### config.mk
export PLATFORM = ihp-sg13g2
export DESIGN_NAME = ascii_dec_parser
export DESIGN_NICKNAME = d
export VERILOG_FILES = /design/src/rtl/ascii_dec_pkg.sv /design/src/rtl/ascii_char_class.sv /design/src/rtl/ascii_dec_parser.sv
export SDC_FILE = /design/constraint.sdc
export NUM_CORES = 1
export LEC_CHECK = 0
export BUFFER_PORTS_ARGS = -buffer_cell sg13g2_buf_2
export CAP_MARGIN = 20
export CORE_MARGIN = 24
export CORE_UTILIZATION = 43
export CTS_CLUSTER_DIAMETER = 100
export DETAILED_ROUTE_END_ITERATION = 8
export PLACE_DENSITY = 0.63
export RECOVER_POWER = 100
export REMOVE_ABC_BUFFERS = 1
export SETUP_SLACK_MARGIN = 0.15
export SLEW_MARGIN = 5
export SYNTH_ARGS = -nofsm -noshare
export SYNTH_HDL_FRONTEND = slang
export SYNTH_SLANG_ARGS = --single-unit
### constraint.sdc
create_clock -name clk -period 2.29 [get_ports clk]
set_input_delay 0.1145 -clock clk [delete_from_list [all_inputs] [get_ports clk]]
set_output_delay 0.1145 -clock clk [all_outputs]
set_load 0.02 [all_outputs]
### src/rtl/ascii_dec_pkg.sv
// Shared types and constants for the ASCII decimal parser.
// Optional feature macro used by the parser: ASCII_DEC_SIGNED_EN.
package ascii_dec_pkg;

    typedef enum logic [1:0] {
        ST_IDLE  = 2'd0,
        ST_ACCUM = 2'd1,
        ST_SKIP  = 2'd2,
        ST_DONE  = 2'd3
    } state_e;

    typedef enum logic [1:0] {
        ERR_NONE    = 2'd0,
        ERR_BADCHAR = 2'd1,
        ERR_OVF     = 2'd2,
        ERR_EMPTY   = 2'd3
    } err_e;

    localparam logic [7:0] CH_NL    = 8'h0A;
    localparam logic [7:0] CH_CR    = 8'h0D;
    localparam logic [7:0] CH_MINUS = 8'h2D;
    localparam logic [7:0] CH_0     = 8'h30;
    localparam logic [7:0] CH_9     = 8'h39;

    // Even parity of a result word, handy for downstream integrity checking.
    function automatic logic parity8(input logic [7:0] v);
        return ^v;
    endfunction

endpackage

### src/rtl/ascii_char_class.sv
// Combinational classifier: one ASCII byte -> digit / newline / CR / minus flags
// plus the decimal digit value (zero when the byte is not a digit).
module ascii_char_class
    import ascii_dec_pkg::*;
(
    input  logic [7:0] char_i,
    output logic       is_digit_o,
    output logic       is_nl_o,
    output logic       is_cr_o,
    output logic       is_minus_o,
    output logic [3:0] digit_o
);

    logic [7:0] diff_s;

    // Decode the byte class and digit value.
    always_comb begin
        diff_s     = char_i - CH_0;
        is_digit_o = (char_i >= CH_0) && (char_i <= CH_9);
        is_nl_o    = (char_i == CH_NL);
        is_cr_o    = (char_i == CH_CR);
        is_minus_o = (char_i == CH_MINUS);
        if (is_digit_o) begin
            digit_o = diff_s[3:0];
        end else begin
            digit_o = 4'd0;
        end
    end

endmodule

### src/rtl/ascii_dec_parser.sv
// Streaming ASCII decimal parser: accumulates digits up to a newline and emits
// value, digit count and error code. Define ASCII_DEC_SIGNED_EN for leading '-'.
module ascii_dec_parser
    import ascii_dec_pkg::*;
#(
    parameter int WIDTH      = 16,
    parameter int MAX_DIGITS = 5
) (
    input  logic                            clk,
    input  logic                            rst,
    input  logic                            in_valid,
    output logic                            in_ready,
    input  logic [7:0]                      in_char,
    output logic                            out_valid,
    input  logic                            out_ready,
    output logic [WIDTH-1:0]                out_value,
    output logic [$clog2(MAX_DIGITS+1)-1:0] out_ndigits,
    output logic [1:0]                      out_err
);

    localparam int ACC_W = WIDTH + 4;
    localparam int NDW   = $clog2(MAX_DIGITS + 1);

    localparam logic [ACC_W-1:0] LIM_U = {4'b0000, {WIDTH{1'b1}}};
    localparam logic [NDW-1:0]   MAXD  = NDW'(MAX_DIGITS);
    localparam logic [NDW-1:0]   ND_ONE = {{(NDW-1){1'b0}}, 1'b1};
`ifdef ASCII_DEC_SIGNED_EN
    localparam logic [ACC_W-1:0] ONE_W   = {{(ACC_W-1){1'b0}}, 1'b1};
    localparam logic [ACC_W-1:0] LIM_NEG = ONE_W << (WIDTH - 1);
    localparam logic [ACC_W-1:0] LIM_POS = LIM_NEG - ONE_W;
`endif

    state_e             state_q, state_d;
    err_e               err_q, err_d;
    logic [ACC_W-1:0]   acc_q, acc_d;
    logic [NDW-1:0]     ndig_q, ndig_d;
    logic               neg_q, neg_d;
    logic               in_ready_q, in_ready_d;
    logic               out_valid_q, out_valid_d;
    logic [WIDTH-1:0]   out_value_q, out_value_d;
    logic [NDW-1:0]     out_ndigits_q, out_ndigits_d;
    logic [1:0]         out_err_q, out_err_d;

    logic               cc_is_digit_s, cc_is_nl_s, cc_is_cr_s, cc_is_minus_s;
    logic [3:0]         cc_digit_s;
    logic               xfer_in_s, xfer_out_s;
    logic [ACC_W-1:0]   acc_mul_s, limit_s;
    logic [WIDTH-1:0]   mag_s, signed_val_s;

    ascii_char_class u_class (
        .char_i     (in_char),
        .is_digit_o (cc_is_digit_s),
        .is_nl_o    (cc_is_nl_s),
        .is_cr_o    (cc_is_cr_s),
        .is_minus_o (cc_is_minus_s),
        .digit_o    (cc_digit_s)
    );

    // Datapath helpers: acc*10+d never wraps because ACC_W has 4 spare bits.
    always_comb begin
        xfer_in_s  = in_valid && in_ready_q;
        xfer_out_s = out_valid_q && out_ready;
        acc_mul_s  = (acc_q << 3) + (acc_q << 1) + {{(ACC_W-4){1'b0}}, cc_digit_s};
`ifdef ASCII_DEC_SIGNED_EN
        if (neg_q) begin
            limit_s = LIM_NEG;
        end else begin
            limit_s = LIM_POS;
        end
`else
        limit_s = LIM_U;
`endif
        mag_s = acc_q[WIDTH-1:0];
        if (neg_q) begin
            signed_val_s = ~mag_s + {{(WIDTH-1){1'b0}}, 1'b1};
        end else begin
            signed_val_s = mag_s;
        end
    end

    // Next-state logic for the parser FSM and its result registers.
    always_comb begin
        state_d       = state_q;
        err_d         = err_q;
        acc_d         = acc_q;
        ndig_d        = ndig_q;
        neg_d         = neg_q;
        out_valid_d   = out_valid_q;
        out_value_d   = out_value_q;
        out_ndigits_d = out_ndigits_q;
        out_err_d     = out_err_q;

        case (state_q)
            ST_IDLE: begin
                if (xfer_in_s) begin
                    if (cc_is_cr_s) begin
                        state_d = ST_IDLE;
                    end else if (cc_is_digit_s) begin
                        state_d = ST_ACCUM;
                        acc_d   = {{(ACC_W-4){1'b0}}, cc_digit_s};
                        ndig_d  = ND_ONE;
                    end else if (cc_is_nl_s) begin
                        state_d = ST_DONE;
                        err_d   = ERR_EMPTY;
                    end else if (cc_is_minus_s) begin
`ifdef ASCII_DEC_SIGNED_EN
                        state_d = ST_ACCUM;
                        neg_d   = 1'b1;
                        ndig_d  = {NDW{1'b0}};
`else
                        state_d = ST_SKIP;
                        err_d   = ERR_BADCHAR;
`endif
                    end else begin
                        state_d = ST_SKIP;
                        err_d   = ERR_BADCHAR;
                    end
                end else begin
                    state_d = ST_IDLE;
                end
            end
            ST_ACCUM: begin
                if (xfer_in_s) begin
                    if (cc_is_cr_s) begin
                        state_d = ST_ACCUM;
                    end else if (cc_is_digit_s) begin
                        if ((ndig_q >= MAXD) || (acc_mul_s > limit_s)) begin
                            state_d = ST_SKIP;
                            err_d   = ERR_OVF;
                        end else begin
                            acc_d  = acc_mul_s;
                            ndig_d = ndig_q + ND_ONE;
                        end
                    end else if (cc_is_nl_s) begin
                        state_d = ST_DONE;
                        if (ndig_q == {NDW{1'b0}}) begin
                            err_d = ERR_EMPTY;
                        end else begin
                            err_d = ERR_NONE;
                        end
                    end else begin
                        state_d = ST_SKIP;
                        err_d   = ERR_BADCHAR;
                    end
                end else begin
                    state_d = ST_ACCUM;
                end
            end
            ST_SKIP: begin
                if (xfer_in_s && cc_is_nl_s) begin
                    state_d = ST_DONE;
                end else begin
                    state_d = ST_SKIP;
                end
            end
            ST_DONE: begin
                if (xfer_out_s) begin
                    state_d = ST_IDLE;
                    err_d   = ERR_NONE;
                    acc_d   = {ACC_W{1'b0}};
                    ndig_d  = {NDW{1'b0}};
                    neg_d   = 1'b0;
                end else begin
                    state_d = ST_DONE;
                end
            end
            default: begin
                state_d = ST_IDLE;
                err_d   = ERR_NONE;
                acc_d   = {ACC_W{1'b0}};
                ndig_d  = {NDW{1'b0}};
                neg_d   = 1'b0;
            end
        endcase

        // Result is captured on the DONE entry edge and cleared once consumed.
        if ((state_d == ST_DONE) && (state_q != ST_DONE)) begin
            out_valid_d   = 1'b1;
            out_ndigits_d = ndig_d;
            out_err_d     = err_d;
            if (err_d == ERR_NONE) begin
                out_value_d = signed_val_s;
            end else begin
                out_value_d = {WIDTH{1'b0}};
            end
        end else if (xfer_out_s) begin
            out_valid_d   = 1'b0;
            out_value_d   = {WIDTH{1'b0}};
            out_ndigits_d = {NDW{1'b0}};
            out_err_d     = ERR_NONE;
        end else begin
            out_valid_d = out_valid_q;
        end

        in_ready_d = (state_d != ST_DONE);
    end

    // State and output registers with synchronous reset.
    always_ff @(posedge clk) begin
        if (rst) begin
            state_q       <= ST_IDLE;
            err_q         <= ERR_NONE;
            acc_q         <= {ACC_W{1'b0}};
            ndig_q        <= {NDW{1'b0}};
            neg_q         <= 1'b0;
            in_ready_q    <= 1'b1;
            out_valid_q   <= 1'b0;
            out_value_q   <= {WIDTH{1'b0}};
            out_ndigits_q <= {NDW{1'b0}};
            out_err_q     <= ERR_NONE;
        end else begin
            state_q       <= state_d;
            err_q         <= err_d;
            acc_q         <= acc_d;
            ndig_q        <= ndig_d;
            neg_q         <= neg_d;
            in_ready_q    <= in_ready_d;
            out_valid_q   <= out_valid_d;
            out_value_q   <= out_value_d;
            out_ndigits_q <= out_ndigits_d;
            out_err_q     <= out_err_d;
        end
    end

    assign in_ready    = in_ready_q;
    assign out_valid   = out_valid_q;
    assign out_value   = out_value_q;
    assign out_ndigits = out_ndigits_q;
    assign out_err     = out_err_q;

endmodule

Word-level counts from Yosys, hierarchy flattened:

Index checks and enable logic that the tools add are counted.

* bits in registers: 49
* output and inout bits: 23
* logic and storage cells: 96

* $add $sub $neg: 4
* $lt $le $gt $ge: 4
* equality and inequality tests: 16
* mux-type cells: 51
* reductions and logical operators: 12

Operators with widths (count)
* two-way mux 19 bit: 8
* one-hot mux 19 bit (3 select lines): 1
* two-way mux 16 bit: 3
* two-way mux 2 bit: 21
* two-way mux 3 bit: 10
* adder 20 bit: 1
* adder 20 x 4 -> 20 bit: 1
* greater-than comparator 20 x 16 -> 1 bit (second input constant): 1
* != test 2 bit (second input constant): 10
* == test 8 x 4 -> 1 bit (second input constant): 2
* one-hot mux 3 bit (3 select lines): 1
* AND reduction 9 bit: 1
* greater-or-equal comparator 8 x 6 -> 1 bit (second input constant): 1
* less-or-equal comparator 8 x 6 -> 1 bit (second input constant): 1
* one-hot mux 2 bit (4 select lines): 1
* == test 2 bit (second input constant): 3
* one-hot mux 2 bit (3 select lines): 1
* logical AND 1 bit: 5
* zero test 2 bit: 2
* two-way mux 1 bit: 4
* two-way mux 4 bit: 1
* subtractor 4 x 1 -> 4 bit (second input constant): 1
* adder 3 x 1 -> 3 bit (second input constant): 1
* greater-or-equal comparator 3 bit (second input constant): 1
* other kinds (5): 5

Logic depth before layout (Yosys ltp):

Gate-level depths: netlist of run 1.

* word-level depth: 14
* gate-level depth with buffers: 16
* mapped depth without buffers: 11

By module:

A second synthesis of run 1 with hierarchy kept.

* cells, all modules: 671
* area, all modules: 8517.5 sq um

Modules (own cells, without submodules)
* ascii_dec_parser: times used 1, cells each 650, area each 8316.1 sq um, seq. area each 2400.5 sq um
* ascii_char_class: times used 1, cells each 21, area each 201.4 sq um, seq. area each 0.0 sq um

Worst setup path before layout of run 1:

No wires, ideal clock.

* path type: reg2reg
* from: register acc_q[5]
* to: register acc_q[3]
* arrival time: 1.929 ns
* setup slack: 0.239 ns
* stages on the path, launching flop included: 17
* path buffers: 5
* path through: dfrbpq_1 > buf_4 > buf_8 > xor2_1 > nand3_1 > a21o_1 > a221oi_1 > a221oi_1 > o21ai_1 > xnor2_1 > nand3b_1 > buf_4 > o21ai_1 > buf_4 > buf_16 > mux2_1 > nor2_1

* longest elaborated chain between the ends: 6

RTL lines
* start, declared: RTL line ascii_dec_parser.sv:35 `logic [ACC_W-1:0] acc_q, acc_d;`
* start signal, assigned: RTL line ascii_dec_parser.sv:203 `acc_q <= {ACC_W{1'b0}};`
* adder 20 bit: RTL line ascii_dec_parser.sv:63 `acc_mul_s = (acc_q << 3) + (acc_q << 1) + {{(ACC_W-4){1'b0}}, cc_digit_s};`
* adder 20 x 4 -> 20 bit: RTL line ascii_dec_parser.sv:63
* greater-than comparator 20 x 16 -> 1 bit: RTL line ascii_dec_parser.sv:127 `if ((ndig_q >= MAXD) || (acc_mul_s > limit_s)) begin`
* logical OR 1 bit: RTL line ascii_dec_parser.sv:127
* != test 2 bit (no source line)
* AND reduction 9 bit (no source line)

Every way passes these cells.
A chain may end at the register's enable or synchronous reset.

Worst setup path after layout of run 1:

* from: register acc_q[5]
* to: register acc_q[5]

The elaborated chain is that of the path after synthesis.

==> metrics.md, run 1 <==
| Metric | Value |
|---|---|
| Dpl hpwl | 13,400 µm |
| Final net count | 812 |
| Final Hold Viols | 0 |
| Finished Cell Area | about 9700 µm² |
| Mean post-synth cell area | 13.0 µm² |
| Worst-Skew Late Latency | 0.24 ns |
| Grt Metal3 use | 10.4% |
| Most frequent cell after synthesis | o21ai_1 |
| Antenna diode count | 0 |
| Top post-synthesis cells by count | 74 x o21ai_1, 54 x nand2_1, 52 x a21oi_1 |
| RR Startpoint | acc_q[5] |
| Yosys top cell area share | 29.0% |
| CTS sink cnt | 49 |
| Initial DRC Count | 318 |
| Primary FF master, synth | dfrbpq_1 |
| CP Max Fanout | 7 |
| Cell count after placement | 762 |
| Pre-CTS WS | -0.0483 ns |
| Net Sw Power | 251 µW |
| Hold path start | out_ready |
| Number of global-route vias before repair | 4,729 |
| Busiest grt layer | Metal2 |
| Total CTS buffers | 9 |
| TAP cells | 0 |
| H-tree lvl count | 3 |
| Worst Setup SP | acc_q[5] |
| Metal4 usage | 0% |
| CP Capture Type | register |
| Port bufs | 34 |
| Synthesis Warnings | 1 |
| Mapped Area | 8270 µm² |
| Required time of the critical path | 2.39 ns |
| Max-slew violation count | 0 |
| Crit path kind | reg -> reg |
| Routability cong. | 0.513 |
| Setup Total Neg Slack | 0 ns |
| Critical path startpoint category | register |
| Max-fanout violation count | 0 |
| Register area share after synthesis | 29.0% |
| P&R area growth vs syn | 17.0% |
| Largest net degree at the start of global routing | 9 |
| Initial Util | 44.0% |
| CTS root buffer | buf_4 |
| Worst slew pin tran | 0.429 ns |
| Clock buffer depth | 2 |
| Setup Skew | 0.00758 ns |
| Die H | 187 µm |
| Status | completed |
| Setup ws final | roughly 0.018 ns |
| Fmax | 440 MHz |
| Post-layout min period | approximately 2.3 ns |
| RSZ-0062 raised after global routing | true |
| Yosys top cell by area | dfrbpq_1 |
| First-pass GRT wire length | approximately 28,000 µm |
| # setup viols final | 0 |
| Die Area | between 30,000 and 40,000 µm² |
| Vias per cell | 6.04 |
| Gr usage total | 6.70% |
| Clock network power share | 22.4% |
| Hold WC Path Type | in -> reg |
| WHS | around 0.087 ns |
| DR pass1 iterations | 5 |
| Metal3 WL post-DR | 7590 µm |
| Sw Ratio | 15.8% |
| Flops & latches, synth | 49 |
| Die width | roughly 190 µm |
| Clock-pin slew on the worst setup and hold paths | 0.05 ns |
| Power per cell area | 164 nW/µm² |
| DRC Markers | 0 |
| Vias | approximately 4,900 |
| Cells after Synth | approximately 640 |
| Lkg Pwr | slightly above 0.6 µW |
| Share of layout cells above drive strength 1 | between 10% and 20% |
| Post-placement cell area | 9130 µm² |
| WL Metal2 | roughly 9000 µm |
| Initial antenna violation count | 0 |
| Wire length per cell | between 20 and 25 µm |
| P_int | 1340 µW |
| Grt total ovfl | 0 |
| CTS tree | done |
| Worst vdd ir | between 2 and 2.5 mV |
| Synth top area cells | dfrbpq_1 29%, o21ai_1 8.1%, xnor2_1 5.8% |
| Routing usage on Metal2 | between 15 and 20% |
| WL final | 17,300 µm |
| Io pins | 35 |
| Max cap viols | 0 |
| Core Box Area | between 15,000 and 20,000 µm² |
| Routed Antenna Nets | 0 |
| Final std cells w/o fill | 805 |
| Metal4 wire len | a little over 700 µm |
| Sequential Power Share | 72.8% |
| Combinational power share | around 4.8% |
| Relative slew slack | 82.9% |
| Crit path arrival time | between 2 and 2.5 ns |
| Site Rows | 36 |
| Final period util | 99.2% |
| Count of cell types in the netlist | 37 |
==> power by group through the flow <==
stage | Clock, µW | Sequential (µW) | Combinational (µW)
after CTS | 376 | 1160 | 71.2
after global placement | 0 | 1170 | 68.4
after detailed placement | 0 | 1170 | 69.3
final | 355 | 1160 | 75.9
after floorplan | 0 | 1170 | 37.6
after global routing | 407 | 1150 | 84.8
==> final cells by class <==
| type | instances | area, µm² |
|---|---|---|
| Clock buffer | 9 | 131 |
| Inverter | 35 | 198 |
| Sequential cell | 49 | 2420 |
| Timing Repair Buffer | 163 | 1550 |
| Clock inverter | 7 | 38.1 |
| Multi-Input combinational cell | 493 | 4990 |
| Tie cell | 49 | 356 |
| Fill cell | 1166 | 9130 |
==> kinds of logic (layout without fill, tap and decap cells) <==
family	count (synthesis)	in the layout	synth area share (%)
AO/OA/AOI/OAI	161	161	19.3
XOR/XNOR	40	40	7.02
buffers and inverters	93	214	11.4
AND/OR/NAND/NOR	280	280	30.5
multiplexers	12	12	2.63
flip-flops	49	49	29.0
other	1	49	0.0877
==> critical path, stage by stage, from the launching register on <==
cell and delay [ns]:
dfrbpq_2 0.25, buf_4 0.14, and3_1 0.14, o21ai_1 0.07
a21o_1 0.12, a221oi_1 0.08, buf_2 0.12, a221oi_1 0.07
buf_2 0.11, o21ai_1 0.17, xnor2_1 0.14, nand3b_1 0.14
o21ai_1 0.18, buf_4 0.17, buf_2 0.09, nand3_1 0.07
o21ai_1 0.08
==> metal layers <==
| metal | share of wire (%) | vias to the layer above |
|---|---|---|
| Metal3 | 44 | 174 |
| Metal2 | 52 | 2193 |
| Metal1 | - | 2496 |
| Metal4 | 4.1 | 0 |
| Metal5 | 0 | - |
==> final timing paths <==
check,to,slack (ns),cells after the start
worst min register to register,out_value[13],0.30,2
worst max register to register,acc_q[5],0.02,16
worst min-delay path,out_valid,0.09,3
worst max-delay path,acc_q[5],0.02,16
==> repair_timing <==
item | 4_1_cts | 5_1_grt
setup buffers | 18 | 8
hold endpoints to repair | 1 | 0
pin swaps | 20 | 16
resized for setup | 26 | 23
hold buffers | 1 | 0
cloned | 0 | 0
endpoints found under the setup margin | 47 | 48
==> layout by cell type (no fill, tap or decap), types with 2 or more instances in the layout <==
cell | Yosys | final
and2_1 | 17 | 17
nand2_2 | 11 | 12
buf_4 | 7 | 17
nand4_1 | 8 | 8
nor3_1 | 28 | 26
tiehi | 1 | 49
mux2_1 | 12 | 12
or2_1 | 13 | 13
nor2_2 | 0 | 4
or4_1 | 2 | 2
a22oi_1 | 8 | 8
a21oi_2 | 0 | 4
and3_1 | 4 | 4
o21ai_1 | 74 | 74
nor2b_1 | 11 | 9
nor2_1 | 46 | 42
nand2_1 | 54 | 53
a21o_1 | 14 | 14
nand3b_1 | 6 | 6
xor2_1 | 7 | 7
a221oi_1 | 13 | 13
buf_2 | 20 | 34
nand3_1 | 35 | 35
buf_1 | 19 | 107
or3_1 | 4 | 4
nor2b_2 | 0 | 2
inv_1 | 33 | 40
nor3_2 | 1 | 3
nor4_2 | 3 | 4
dfrbpq_2 | 0 | 9
buf_8 | 10 | 12
nor4_1 | 11 | 10
nand2b_1 | 24 | 24
dfrbpq_1 | 49 | 40
a21oi_1 | 52 | 48
xnor2_1 | 33 | 33
==> registers in the layout (all words and copies together) (netlist names) <==
register,count
acc_q,19
err_q,2
in_ready,1
ndig_q,3
out_err,2
out_ndigits,3
out_valid,1
out_value,16
state_q,2
==> metrics by stage <==
stage	utilization, %	total power, µW
after global routing	51.4	1650
after CTS	50.8	1600
final	51.4	1590
after global placement	48.5	1240
after floorplan	-	1210
after detailed placement	48.5	1240
No activity file was read; power rests on OpenSTA's default activity.
==> inputs of run 2 (changes only) <==
Settings changed: REMOVE_ABC_BUFFERS 1 to unset.
==> metrics.md, run 2 (synthesis results as in run 1) <==
| Metric | Value |
|---|---|
| Setup Skew | approximately 0.017 ns |
| Share of layout cells above drive strength 1 | between 10 and 15% |
| H-tree lvl count | 3 |
| RSZ-0062 raised after global routing | true |
| Failing checks | setup timing |
| Die width | 187 µm |
| Worst path max stage delay | 0.21 ns |
| Final period util | 100% |
| CP Capture Type | register |
| CP top delay family | buffers and inverters |
| Gr usage total | about 7.5% |
| CTS root buffer | buf_4 |
| Post-layout min period | 2.30 ns |
| TAP cells | 0 |
| Commonest non-fill, non-tap cells in the layout | 154 x buf_1, 74 x o21ai_1, 52 x nand2_1 |
| Cell count after placement | between 700 and 800 |
| Clock-pin slew on the worst setup and hold paths | 0.06 ns |
| Antenna diode count | 0 |
| Final Hold Viols | 0 |
| Site Rows | 36 |
| # setup viols final | 1 |
| Grt total ovfl | 0 |
| Post-placement cell area | 9110 µm² |
| Metal3 WL post-DR | around 8100 µm |
| WL final | 19,000 µm |
| # hold bufs at CTS | 0 |
| Crit path arrival time | 2.41 ns |
| P&R area growth vs syn | 23.2% |
| Die Area | between 30,000 and 40,000 µm² |
| Vias per cell | just under 6 |
| Clock buffer depth | 2 |
| Most common cell after layout, fill and taps aside | buf_1 |
| Die H | 187 µm |
| Internal reg-to-reg setup slack | -0.007 ns |
| Max cap viols | 0 |
| Pre-CTS WS | -0.0629 ns |
| Finished Cell Area | 10,200 µm² |
| DR pass1 iterations | 4 |
| Final std cells w/o fill | 855 |
| Required time of the critical path | 2.40 ns |
| Largest net degree at the start of global routing | 9 |
| Worst slew pin tran | 0.435 ns |
| Fill cell count | 1,149 |
| WL Metal2 | between 9000 and 10,000 µm |
| CTS tree | done |
| Final Core Density | 54.2% |
| Worst-Skew Late Latency | 0.24 ns |
| Dpl hpwl | 14,200 µm |
| Metal4 wire len | 1030 µm |
| Power per cell area | 158 nW/µm² |
| Number of global-route vias before repair | just under 5,000 |
| First-pass GRT wire length | between 30,000 and 40,000 µm |
| Routability cong. | 0.473 |
| Fmax | 435 MHz |
| Buf+Inv Stages, Crit Path | 13 |
| Initial antenna violation count | 0 |
| Master of the slowest instance on the critical path | a221oi_1 |
| Io pins | 35 |
| Worst path cell trace | buf_8 -> buf_8 -> and3_1 -> buf_1 -> o21ai_1 -> a21o_1 -> a221oi_1 -> buf_1 -> a221oi_1 -> buf_1 -> buf_1 -> buf_1 -> buf_1 -> buf_1 -> buf_1 -> buf_1 -> buf_1 -> buf_1 -> nor2_2 -> xnor2_1 -> and2_1 -> mux2_1 -> nor2b_2 |
| Max-fanout violation count | 0 |
| Vias | 5,008 |
| CTS sink cnt | 49 |
| Worst vdd ir | 2.81 mV |
| Port bufs | 34 |
| Final net count | 862 |
| Crit path kind | reg -> reg |
| Status | finished with violations |
| Largest Register | acc_q |
| Wire length per cell | 22.2 µm |
| Max-slew violation count | 0 |
| Relative slew slack | between 80% and 90% |
| Hold WC Path Type | in -> reg |
| Routed Antenna Nets | 0 |
| Initial DRC Count | 295 |
| CP Max Fanout | 8 |
| Critical path startpoint category | register |
| Cell mode on critical path | buf_1 |
| DRC Markers | 0 |
| Total CTS buffers | 9 |
| Initial Util | 44.0% |
| Largest register FFs | 19 |
| Lkg Pwr | 0.578 µW |
| Setup ws final | -0.00733 ns |
| Core Box Area | around 19,000 µm² |
run 2: cell types whose count changed in the layout (fill, tap and decap cells not counted), moves of 2 or more:
cell	before	now
buf_1	107	154
nor4_1	10	6
nor4_2	4	8
nor3_1	26	23
nor3_2	3	6
a21oi_1	48	50
a21oi_2	4	2
buf_16	1	3
buf_8	12	14
run 2: worst paths after layout:
path	start	cells past startpoint	endpoint
setup / recovery	acc_q[5]	23	acc_q[15]
setup reg to reg	acc_q[5]	23	acc_q[15]
hold / removal	rst	2	state_q[1]
hold reg to reg	acc_q[18]	1	acc_q[18]
run 2: power by group:
group	total (µW)	internal [µW]	switching (µW)
combinational	76.4	29.3	46.9
sequential	1160	1150	2.57
clock	375	155	220
total	1610	1340	270
run 2: layer usage:
metal   GRT usage [%]  up-vias  part of all wire, %
Metal1              -     2600                    -
Metal2           19.3     2221                   52
Metal3           11.2      185                   42
Metal4          0.288        2                  5.4
Metal5              0        -                 0.19
run 2: area by class of cell:
class	instances	area [µm²]	share of cell area [%]
sequential	49	2410	23.7
clock buffer	9	131	1.28
timing repair buffer	213	2000	19.6
inverter	35	198	1.94
clock inverter	7	38.1	0.374
multi-input combinational	493	5050	49.6
tie	49	356	3.49
run 2: what timing repair did:
item,4_1_cts,5_1_grt
endpoints found under the setup margin,48,49
gates resized for setup,44,25
setup buffers,59,17
pin swaps,33,29
run 2: stage by stage:
step	hold WS (ns)	power, µW	setup TNS (ns)
after global placement	0.279	1240	0
final	0.0589	1610	-0.00733
after detailed placement	0.283	1240	-0.890
after CTS	0.0400	1620	0
after floorplan	0.237	1230	0
after global routing	0.0313	1660	-4.49
==> inputs of run 3 (changes only) <==
Settings changed: CTS_CLUSTER_SIZE set to 6.
Clock period 2.29 ns to 2.6 ns, I/O delays scaled along.
==> metrics.md, run 3 (synthesis results as in run 1) <==
| Metric | Value |
|---|---|
| Crit path arrival time | approximately 2.5 ns |
| Worst path max stage delay | around 0.3 ns |
| Status | completed |
| CP Max Fanout | 7 |
| P&R area growth vs syn | 11.9% |
| Critical path startpoint category | register |
| CP Capture Type | register |
| WL final | 17,700 µm |
| Final Hold Viols | 0 |
| Master of the slowest instance on the critical path | dfrbpq_1 |
| Initial Util | 44.0% |
| Routed Antenna Nets | 0 |
| Crit path kind | reg -> reg |
| Cell count after placement | 735 |
| Vias | 4,702 |
| Final Power | 1410 µW |
| TAP cells | 0 |
| Setup ws final | 0.236 ns |
| Commonest non-fill, non-tap cells in the layout | 96 x buf_1, 74 x o21ai_1, 54 x nand2_1 |
| Die H | between 150 and 200 µm |
| Grt total ovfl | 0 |
| Clock-pin slew on the worst setup and hold paths | roughly 0.05 ns |
| Cell mode on critical path | a221oi_1 |
| Max-fanout violation count | 0 |
| CTS sink cnt | 49 |
| Gr usage total | 6.94% |
| RSZ-0062 raised after global routing | true |
| Clock buffer depth | 2 |
| Worst slew pin tran | 0.424 ns |
| Worst path cell trace | inv_4 -> buf_1 -> nor4_1 -> nor3_1 -> a221oi_1 -> a221oi_1 -> buf_2 -> a221oi_1 -> and3_2 -> o21ai_1 -> a221oi_1 -> buf_4 -> buf_8 -> nand2_1 -> o21ai_1 |
| Initial DRC Count | 326 |
| Die Area | 34,900 µm² |
| Post-layout min period | 2.36 ns |
| Metal3 WL post-DR | just under 8000 µm |
| Power per cell area | roughly 150 nW/µm² |
| Fill cell count | 1,205 |
| CTS tree | done |
| Lkg Pwr | 0.619 µW |
| Fmax | 423 MHz |
| Metal4 wire len | between 800 and 900 µm |
| DRC Markers | 0 |
| Hold WC Path Type | in -> reg |
| Final period util | 90.9% |
| Initial antenna violation count | 0 |
| First-pass GRT wire length | 28,200 µm |
| Dpl hpwl | 13,900 µm |
| Core Box Area | 18,800 µm² |
| Port bufs | 34 |
| Wire length per cell | 22.7 µm |
| Required time of the critical path | roughly 2.7 ns |
| Final std cells w/o fill | 779 |
| Vias per cell | between 6 and 7 |
| Site Rows | 36 |
| Number of global-route vias before repair | 4,666 |
| Io pins | 35 |
| Largest Register | acc_q |
| # hold bufs at CTS | 0 |
| Max-slew violation count | 0 |
| Pre-CTS WS | 0.0388 ns |
| Total CTS buffers | 9 |
| Setup Skew | 0.0154 ns |
| Relative slew slack | between 80 and 90% |
| Worst-Skew Late Latency | 0.25 ns |
| Antenna diode count | 0 |
| CTS root buffer | buf_4 |
| # setup viols final | 0 |
| Worst vdd ir | 1.77 mV |
| Largest register FFs | 19 |
| Most common cell after layout, fill and taps aside | buf_1 |
| Die width | 187 µm |
| H-tree lvl count | 3 |
| DR pass1 iterations | 5 |
| Final net count | slightly below 800 |
| Setup Total Neg Slack | 0 ns |
| Max cap viols | 0 |
| Routability cong. | roughly 0.47 |
| Final Core Density | 49.2% |
| WL Metal2 | between 8000 and 9000 µm |
| Largest net degree at the start of global routing | 9 |
| Share of layout cells above drive strength 1 | 10.5% |
[run 3: what timing repair did]
item,CTS,global route
setup buffers,1,27
setup endpoints to repair,28,36
pin swaps,2,18
gates resized for setup,8,33
[run 3: path summary, 6_finish.rpt]
path / depth (start not counted) / end / from / slack (ns)
setup / recovery: 15 / out_value[2] / acc_q[2] / 0.24
hold / removal: 3 / out_valid / out_ready / 0.11
setup reg to reg: 15 / out_value[2] / acc_q[2] / 0.24
hold reg to reg: 2 / out_value[10] / out_value[10] / 0.30
[run 3: metrics by stage]
stage                     hold slack (ns)  instance area (µm²)
final                               0.112                 9260
after global routing               0.0867                 9260
after CTS                          0.0902                 8980
after detailed placement            0.284                 8790
after global placement              0.281                 8790
after floorplan                     0.253                 8620
[run 3: metal layers]
layer   part of all wire [%]  vias up  track usage, %
Metal3                    45      159            11.1
Metal4                   4.6        4          0.0392
Metal2                    50     2097            17.4
Metal5                  0.25        -               0
Metal1                     -     2442               -
[run 3: cell type report]
cell class	count	area, µm²	area share (%)
Multi-Input combinational cell	493	4940	53.3
Sequential cell	49	2410	26.1
Timing Repair Buffer	137	1180	12.8
Tie cell	49	356	3.84
Inverter	35	200	2.16
Clock buffer	9	131	1.41
Clock inverter	7	38.1	0.411
[run 3: worst max-delay path: cells and delay by family (launching register included)]
family | cells | cell delay, ns
AOI/OAI and AO/OA | 6 | 0.84
buffers and inverters | 5 | 0.57
DFF | 1 | 0.30
and+or+nand+nor | 4 | 0.54
[run 3: power breakdown]
part	internal [µW]	switching (µW)
logic	22.2	40.5
registers	1020	2.32
clock network	136	194
